<file path="src/rtl/config_loader_pkg.sv">
// Shared definitions for the tile configuration loader: tile width,
// FSM state encoding and counter-width helpers.
package config_loader_pkg;

  localparam int TILE_CONFIG_BITS = 524;

  typedef enum logic [1:0] {
    ST_IDLE  = 2'd0,
    ST_FETCH = 2'd1,
    ST_SHIFT = 2'd2,
    ST_DONE  = 2'd3
  } state_e;

  // Width of a counter that must hold every value 0..total_bits inclusive.
  function automatic int count_width(input int total_bits);
    return (total_bits < 1) ? 1 : $clog2(total_bits + 1);
  endfunction

  function automatic int index_width(input int word_width);
    return (word_width > 1) ? $clog2(word_width) : 1;
  endfunction

endpackage

</file>
<file path="src/rtl/config_word_serializer.sv">
// Parallel-in/serial-out word register: load a word, shift it out LSB-first,
// and flag the cycle that presents bit last_idx_i.
module config_word_serializer #(
  parameter int WORD_WIDTH = 32
) (
  input  logic                                                  clock,
  input  logic                                                  nreset,
  input  logic                                                  load_i,
  input  logic                                                  shift_i,
  input  logic [WORD_WIDTH-1:0]                                 word_i,
  input  logic [config_loader_pkg::index_width(WORD_WIDTH)-1:0] last_idx_i,
  output logic                                                  bit_o,
  output logic                                                  last_bit_o
);
  import config_loader_pkg::*;

  localparam int IW = index_width(WORD_WIDTH);

  logic [WORD_WIDTH-1:0] shreg_q, shreg_d;
  logic [IW-1:0]         bit_q, bit_d;

  // A load wins over a shift so the next word can follow the last bit with no bubble.
  always_comb begin
    shreg_d = shreg_q;
    bit_d   = bit_q;
    if (load_i) begin
      shreg_d = word_i;
      bit_d   = '0;
    end else if (shift_i) begin
      shreg_d = shreg_q >> 1;
      bit_d   = bit_q + 1'b1;
    end
  end

  always_ff @(posedge clock or negedge nreset) begin
    if (!nreset) begin
      shreg_q <= '0;
      bit_q   <= '0;
    end else begin
      shreg_q <= shreg_d;
      bit_q   <= bit_d;
    end
  end

  assign bit_o      = shreg_q[0];
  assign last_bit_o = (bit_q == last_idx_i);

endmodule

</file>
<file path="src/rtl/config_stream_loader.sv">
// Streams host configuration words LSB-first onto the tile configuration chain,
// stopping after TILE_COUNT*TILE_CONFIG_BITS bits.
module config_stream_loader #(
  parameter int WORD_WIDTH       = 32,
  parameter int TILE_CONFIG_BITS = config_loader_pkg::TILE_CONFIG_BITS,
  parameter int TILE_COUNT       = 1
) (
  input  logic                  clock,
  input  logic                  nreset,
  input  logic                  start,
  input  logic                  abort,
  input  logic [WORD_WIDTH-1:0] word_data,
  input  logic                  word_valid,
  output logic                  word_ready,
  output logic                  config_data,
  output logic                  config_enable,
  output logic                  busy,
  output logic                  done,
  output logic [config_loader_pkg::count_width(TILE_COUNT*TILE_CONFIG_BITS)-1:0] bits_loaded
);
  import config_loader_pkg::*;

  localparam int TOTAL_BITS = TILE_COUNT * TILE_CONFIG_BITS;
  localparam int CW         = count_width(TOTAL_BITS);
  localparam int IW         = index_width(WORD_WIDTH);
  localparam logic [CW-1:0] LAST_COUNT = CW'(TOTAL_BITS - 1);
  localparam logic [IW-1:0] LAST_IDX   = IW'(WORD_WIDTH - 1);

  state_e        state_q, state_d;
  logic [CW-1:0] count_q, count_d;
  logic          ser_load, ser_shift, ser_bit, ser_last;
  logic          ready_c, final_bit, word_last;

  config_word_serializer #(
    .WORD_WIDTH (WORD_WIDTH)
  ) u_ser (
    .clock      (clock),
    .nreset     (nreset),
    .load_i     (ser_load),
    .shift_i    (ser_shift),
    .word_i     (word_data),
    .last_idx_i (LAST_IDX),
    .bit_o      (ser_bit),
    .last_bit_o (ser_last)
  );

  // The final word may be partial: the total-bit count ends it early and the
  // unshifted upper bits are simply dropped.
  assign final_bit = (count_q == LAST_COUNT);
  assign word_last = ser_last || final_bit;

  always_comb begin
    state_d   = state_q;
    count_d   = count_q;
    ser_load  = 1'b0;
    ser_shift = 1'b0;
    ready_c   = 1'b0;
    case (state_q)
      ST_IDLE, ST_DONE: begin
        if (start) begin
          state_d = ST_FETCH;
          count_d = '0;
        end
      end
      ST_FETCH: begin
        ready_c = 1'b1;
        if (word_valid) begin
          ser_load = 1'b1;
          state_d  = ST_SHIFT;
        end
      end
      ST_SHIFT: begin
        ser_shift = 1'b1;
        count_d   = count_q + 1'b1;
        if (final_bit) begin
          state_d = ST_DONE;
        end else if (word_last) begin
          ready_c = 1'b1;
          if (word_valid) begin
            ser_load = 1'b1;
          end else begin
            state_d = ST_FETCH;
          end
        end
      end
      default: state_d = ST_IDLE;
    endcase

    // Abort overrides everything, including a coincident handshake.
    if (abort) begin
      state_d   = ST_IDLE;
      count_d   = count_q;
      ser_load  = 1'b0;
      ser_shift = 1'b0;
      ready_c   = 1'b0;
    end
  end

  always_ff @(posedge clock or negedge nreset) begin
    if (!nreset) begin
      state_q <= ST_IDLE;
      count_q <= '0;
    end else begin
      state_q <= state_d;
      count_q <= count_d;
    end
  end

  assign word_ready    = ready_c;
  assign config_data   = ser_bit;
  assign config_enable = (state_q == ST_SHIFT);
  assign busy          = (state_q == ST_FETCH) || (state_q == ST_SHIFT);
  assign done          = (state_q == ST_DONE);
  assign bits_loaded   = count_q;

endmodule

</file>
<file path="config.mk">
export PLATFORM = asap7
export DESIGN_NAME = config_stream_loader
export DESIGN_NICKNAME = d
export VERILOG_FILES = /design/src/rtl/config_loader_pkg.sv /design/src/rtl/config_word_serializer.sv /design/src/rtl/config_stream_loader.sv
export SDC_FILE = /design/constraint.sdc
export NUM_CORES = 1
export LEC_CHECK = 0
export BUFFER_PORTS_ARGS = -buffer_cell BUFx3_ASAP7_75t_R
export CAP_MARGIN = 25
export CORE_ASPECT_RATIO = 1.1
export CORE_MARGIN = 0.75
export CORE_UTILIZATION = 50
export CORNER = BC
export DETAILED_ROUTE_END_ITERATION = 6
export GPL_ROUTABILITY_DRIVEN = 0
export PLACE_DENSITY = 0.76
export SYNTH_ARGS = -nofsm -noshare
export SYNTH_HDL_FRONTEND = slang
export SYNTH_SLANG_ARGS = --single-unit
export TNS_END_PERCENT = 5
</file>
<file path="constraint.sdc">
# times in ps, capacitances in fF
create_clock -name clock -period 200 [get_ports clock]
set_input_delay 20 -clock clock [delete_from_list [all_inputs] [get_ports clock]]
set_output_delay 20 -clock clock [all_outputs]
set_load 0.5 [all_outputs]
</file>
==> summary.md, run 1 <==
| Metric | Value |
|---|---|
| Fin. max-slew vios | `0` |
| Switching part of the total | `32.0%` |
| # diodes | `0` |
| Buffers on Ports | `51` |
| Top cells by area, synth | `DFFASRHQNx1 42%, AOI21x1 8.8%, AO22x2 8.0%, AND2x2 7.0%, AND3x1 7.0%` |
| Reg2reg path depth | `8` |
| Critical Path Fanout Max | `3` |
| Cell taking the most area after synthesis | `DFFASRHQNx1` |
| CTS tree | `done` |
| Clock power share | `13.2%` |
| M4 wire length | `67 um` |
| Die area | `approximately 120 sq um` |
| Status | `complete, but fails checks` |
| Initial drt markers | `73` |
| Yosys warns | `1` |
| M3 wire length | `453 um` |
| Mapped cell area | `43.8 sq um` |
| Mapped Cells | `300` |
| Crit path launch type | `flip-flop` |
| # rows | `36` |
| Fin Hold WS | `-0.514 ps` |
| R2r startpoint | `u_ser.bit_q[4]` |
| Remaining routing DRC violations | `0` |
| Clock Latency Late Sink | `42 ps` |
| Combinational power share | `39.9%` |
| Worst hold path class | `in2async` |
| Setup violations, final | `25` |
| Clk_skew | `4.54 ps` |
| Clk buf depth | `2` |
| Post-synthesis sequential area ratio | `42.4%` |
| Total global-route track usage | `9.13%` |
| Syn_area_per_cell | `0.146 sq um` |
| Yosys cell types | `31` |
| Period utilization | `121%` |
| R2r endpoint | `u_ser.shreg_q[0]` |
| Final hold violation count | `1` |
| Multi-input logic area | `22.3 sq um` |
| Core ar. | `just under 90 sq um` |
| RSZ-0062 raised after global routing | `yes` |
| TNS Setup | `-123 ps` |
| Failing checks | `hold timing, setup timing` |
| Hpwl dp | `a little under 600 um` |
| Vias | `~3.3k` |
| WS Path Type | `reg2out` |
| Least-Margin Pin Slew | `120 ps` |
| Vias per cell | `~6.5` |
| Final ANT Viol Nets | `0` |
| WL/cell | `around 1.6 um` |
| Final WS setup | `-41.5 ps` |
| Clock transition at path regs | `31 ps` |
| Sequential Power Share | `46.9%` |
| Endpoint class of the critical path | `output pin` |
| Leakage | `29.7 nW` |
| Final core utilization | `65.3%` |
| Fillcell total | `450` |
| Die height | `11.3 um` |
| Max Fclk | `4140 MHz` |
| Register area | `around 19 sq um` |
| FF-to-FF setup slack | `-10 ps` |
| H-tree depth | `2` |
| Starting Density | `50.6%` |
| Die X | `10.4 um` |
| CP arrival | `approximately 220 ps` |
| Final wirelength | `842 um` |
| Tot Pwr | `0.00143 W` |
| Vias in the first global route | `3237` |
| Max-cap violations | `0` |
| Largest net degree at the start of global routing | `50` |
| First-pass GRT wire length | `1410 um` |
| Router iterations before antenna repair | `4` |
| Minimum clock period | `roughly 240 ps` |
| Cell-internal power | `0.000970 W` |
| Critical Path RT | `180 ps` |
| Maximum VDD drop | `6.11 mV` |
| Num CTS Buffers | `5` |
| Num ports | `52` |
| Synth top area share | `approximately 42%` |
| Root Driver | `BUFx2` |
| Seq cells post-synth | `49` |
| Overflow after GRT | `0` |
| Setup Slack @ Placement | `1.01 ps` |
| Psw | `0.000457 W` |
| DRT M2 WL | `288 um` |
| # clock sinks | `49` |
| Share of cells above drive strength 1 | `45.8%` |
| Nets@finish | `between 400 and 500` |
| Layout Area Growth over Synthesis | `29.1%` |
| PD cells | `25200 nW/um^2` |
| Relative slew slack | `between 60% and 70%` |
-- flip-flops by register name, summed over array words and instances, names as in the netlist --
name           flops
u_ser.shreg_q     32
state_q            2
bits_loaded       10
u_ser.bit_q        5
-- critical path, cell delays in order, from the launching register on --
cell and delay, ps:
DFFASRHQNx1 47, OR5x1 38, OR3x1 22, AO21x1 19, NAND2x1 13, BUFx3 17, AND2x4 13, BUFx3 11
-- cell usage after synthesis (all sizes together) --
cell / number
INV: 19
DFFASRHQN: 49
AND5: 1
BUF: 25
OAI22: 1
OR2: 1
AND3: 38
XNOR2: 1
OR5: 3
OA211: 1
AND2: 35
XOR2: 1
NOR2: 3
OR4: 5
OR3: 8
NAND2: 13
AO22: 31
TIEHI: 1
OAI21: 9
AOI21: 33
MAJ: 1
AO21: 12
AO221: 1
OA21: 8
-- worst max path at each step --
stage                   endpoint  slack, ps  depth (start not counted)      startpoint
2_1_floorplan  u_ser.shreg_q[17]        0.8                          6  u_ser.bit_q[0]
3_3_place_gp    u_ser.shreg_q[0]          4                          7  u_ser.bit_q[4]
3_5_place_dp    u_ser.shreg_q[8]          1                          6  u_ser.bit_q[4]
4_1_cts               word_ready        -43                          7  u_ser.bit_q[0]
5_1_grt               word_ready        -50                          7  u_ser.bit_q[4]
6_report              word_ready        -41                          7  u_ser.bit_q[4]
-- timing repair --
item,4_1_cts,5_1_grt
endpoints found under the hold margin,81,0
pin swaps,3,6
hold buffers,34,0
gates resized for setup,4,4
endpoints found under the setup margin,28,38
setup buffers,1,2
-- area by class of cell --
cell class	count	share of cell area (%)
multi-input combinational	206	39.4
tap	72	3.71
sequential	49	32.9
tie	49	3.79
inverter	19	1.52
timing repair buffer	115	17.5
clock buffer	6	1.06
clock inverter	1	0.129
-- cell usage in the layout, fill, tap and decap left out, drive strengths merged, types with 3 or more instances in the layout --
cell type	n
BUF	121
DFFASRHQN	49
TIEHI	49
AND3	38
AND2	35
AOI21	33
AO22	31
INV	20
NAND2	13
AO21	12
OAI21	9
OR3	8
OA21	8
OR4	5
NOR2	3
OR5	3
-- power by group through the flow --
stage	combinational (W)	clock [W]	sequential, W
3_5_place_dp	0.000540	0	0.000681
3_3_place_gp	0.000532	0	0.000679
2_1_floorplan	0.000417	0	0.000680
6_report	0.000569	0.000189	0.000669
5_1_grt	0.000594	0.000202	0.000679
4_1_cts	0.000562	0.000190	0.000669
-- metal layers --
metal  GRT usage, %  vias to the layer above  share of wire, %
M1                -                     1294                 -
M2             18.7                     1817                34
M3             20.4                      180                54
M4             2.62                       47               8.0
M5             2.66                        0               3.8
M6                0                        0                 0
M7                0                        -                 0
-- metrics by stage --
step	std cells	cell area [sq um]
3_3_place_gp	473	52.8
5_1_grt	517	56.5
6_report	517	56.5
4_1_cts	515	56.3
2_1_floorplan	348	45.9
3_5_place_dp	473	52.8
-- cells by family (layout without fill, tap and decap cells) --
logic type	count (synthesis)	count (layout)	synth area share [%]
flops	49	49	42.4
xor+xnor	2	2	0.733
compound gates	96	96	26.5
other cells	1	49	0.0999
fa+ha+maj	1	1	0.300
buf+inv	44	141	6.93
simple gates	107	107	23.0
Note: power is estimated with default switching activity, not from simulation.
==> run 2: changes to the inputs <==
Settings changed: CORE_ASPECT_RATIO 1.1 to 2, CORE_MARGIN 0.75 to 3, MAX_ROUTING_LAYER set to M5.
==> summary.md, run 2 (synthesized netlist as in run 1, its figures left out) <==
| Metric | Value |
|---|---|
| Status | `complete, but fails checks (unchanged)` |
| Failing checks | `hold timing, setup timing (unchanged)` |
| CTS tree | `done (unchanged)` |
| Relative slew slack | `59.3% (was 62.6%)` |
| Nets@finish | `486 (was 482)` |
| Num ports | `52 (unchanged)` |
| Starting Density | `51.3% (was 50.6%)` |
| Hpwl dp | `765 um (was 579 um)` |
| PD cells | `24900 nW/um^2 (was 25200 nW/um^2)` |
| Crit path launch type | `flip-flop (unchanged)` |
| Clock Latency Late Sink | `43 ps (was 42 ps)` |
| Vias in the first global route | `3332 (was 3237)` |
| Final hold violation count | `4 (was 1)` |
| Clk buf depth | `2 (unchanged)` |
| Maximum VDD drop | `5.38 mV (was 6.11 mV)` |
| Final ANT Viol Nets | `0 (unchanged)` |
| Most frequent cells in the layout | `78 x BUFx3, 49 x DFFASRHQNx1, 49 x TIEHIx1, 37 x BUFx2 (was 77 x BUFx3, 49 x DFFASRHQNx1, 49 x TIEHIx1, 39 x BUFx2, 35 x AND3x1)` |
| Num CTS Buffers | `5 (unchanged)` |
| # rows | `48 (was 36)` |
| Leakage | `30.3 nW (was 29.7 nW)` |
| Most common cell after layout, fill and taps aside | `BUFx3 (unchanged)` |
| Buffers on Ports | `51 (unchanged)` |
| Share of cells above drive strength 1 | `45.8% (about the same)` |
| Remaining routing DRC violations | `0 (unchanged)` |
| Vias | `3329 (was 3338)` |
| Die height | `19.2 um (was 11.3 um)` |
| Register area | `18.6 sq um (unchanged)` |
| Max-cap violations | `0 (unchanged)` |
| TNS Setup | `-55.8 ps (was -123 ps)` |
| Setup violations, final | `18 (was 25)` |
| Period utilization | `114% (was 121%)` |
| Endpoint class of the critical path | `output pin (unchanged)` |
| Max Fclk | `4390 MHz (was 4140 MHz)` |
| Multi-input logic area | `22.2 sq um (was 22.3 sq um)` |
| Vias per cell | `6.10 (was 6.46)` |
| Die area | `243 sq um (was 118 sq um)` |
| Fin. max-slew vios | `0 (unchanged)` |
| Fin Hold WS | `-3.52 ps (was -0.514 ps)` |
| WS Path Type | `reg2out (unchanged)` |
| Critical Path Max Stage Delay | `45 ps (was 47 ps)` |
| Clk_skew | `2.47 ps (was 4.54 ps)` |
| Core ar. | `85.4 sq um (was 86.6 sq um)` |
| Overflow after GRT | `0 (unchanged)` |
| H-tree depth | `2 (unchanged)` |
| Root Driver | `BUFx4 (was BUFx2)` |
| Least-Margin Pin Slew | `130 ps (was 120 ps)` |
| R2r startpoint | `u_ser.bit_q[3] (was u_ser.bit_q[4])` |
| Critical Path Fanout Max | `2 (was 3)` |
| Critical path cell sequence | `OR5x1 > OR3x1 > AO21x1 > NAND2x1 > AND2x2 > BUFx3 (was OR5x1 > OR3x1 > AO21x1 > NAND2x1 > BUFx3 > AND2x4 > BUFx3)` |
| Final wirelength | `1010 um (was 842 um)` |
| # clock sinks | `49 (unchanged)` |
| Total global-route track usage | `6.57% (was 9.13%)` |
| Largest Register | `u_ser.shreg_q (unchanged)` |
| Max reg flops | `32 (unchanged)` |
| Minimum clock period | `228 ps (was 241 ps)` |
| Largest net degree at the start of global routing | `50 (unchanged)` |
| WL/cell | `1.85 um (was 1.63 um)` |
| Fillcell total | `475 (was 450)` |
| Layout Area Growth over Synthesis | `31.6% (was 29.1%)` |
| Initial drt markers | `100 (was 73)` |
| Worst setup startpoint | `u_ser.bit_q[3] (was u_ser.bit_q[4])` |
| Placed inst area | `54.0 sq um (was 52.8 sq um)` |
| # diodes | `0 (unchanged)` |
| RSZ-0062 raised after global routing | `yes (unchanged)` |
| Final WS setup | `-27.6 ps (was -41.5 ps)` |
| First-pass GRT wire length | `1620 um (was 1410 um)` |
| Worst hold path class | `in2async (unchanged)` |
| Die X | `12.6 um (was 10.4 um)` |
| Slowest CP cell | `DFFASRHQNx1 (unchanged)` |
| CP arrival | `208 ps (was 221 ps)` |
| Clock transition at path regs | `20 ps (was 31 ps)` |
| Design area | `57.6 sq um (was 56.5 sq um)` |
| Critical Path RT | `180 ps (about the same)` |
| Router iterations before antenna repair | `3 (was 4)` |
run 2: cell types whose count changed in the layout (fill, tap and decap cells not counted), sizes merged:
cell / previous run / this run
INV: 20 / 19
BUF: 121 / 127
run 2: area by class of cell:
type,instances,share of cell area (%)
well taps,96,4.86
inverters,19,1.47
clock buffers,8,1.27
tie cells,49,3.72
repair buffers,119,17.9
multi-input cells,206,38.5
flip-flops and latches,49,32.2
run 2: critical path: cells and delay by family (launching register included):
| family | cells | cell delay (ps) |
|---|---|---|
| and+or+nand+nor | 4 | 88 |
| buffers and inverters | 1 | 12 |
| DFF | 1 | 45 |
| AOI/OAI and AO/OA | 1 | 19 |
run 2: where the power goes:
group | switching [W] | internal [W]
clock | 0.000112 | 0.0000794
sequential | 0.000115 | 0.000555
combinational | 0.000228 | 0.000344
total | 0.000455 | 0.000978
run 2: what timing repair did:
action	in CTS	in global routing
resized for setup	2	1
hold buffers	34	0
pin swaps	2	22
setup buffers	2	1
endpoints found under the setup margin	1	33
hold endpoints to repair	81	0
run 2: worst paths after layout:
kind	endpoint	slack (ps)	cells past startpoint
hold / removal	u_ser.shreg_q[11]	-4	2
setup reg to reg	u_ser.shreg_q[9]	-4	7
setup / recovery	word_ready	-28	6
hold reg to reg	bits_loaded[9]	38	1
max in group asynchronous	u_ser.shreg_q[23]	166	2
min in group clock	u_ser.shreg_q[30]	8	4
run 2: per-layer routing:
layer	vias to the layer above	wire, um	GRT usage [%]
M7	-	0	-
M5	0	64	2.18
M1	1303	-	-
M2	1815	304	8.74
M6	0	0	-
M3	171	547	11.4
M4	40	94	2.14
run 2: per-stage QoR:
stage	std cells	total power [W]	worst slack, ps	utilization, %
2_1_floorplan	348	0.00110	0.839	-
3_3_place_gp	501	0.00122	6.58	63.3
3_5_place_dp	501	0.00123	4.54	63.3
4_1_cts	545	0.00144	-28.0	67.3
5_1_grt	546	0.00148	-34.8	67.5
6_report	546	0.00143	-27.6	67.5
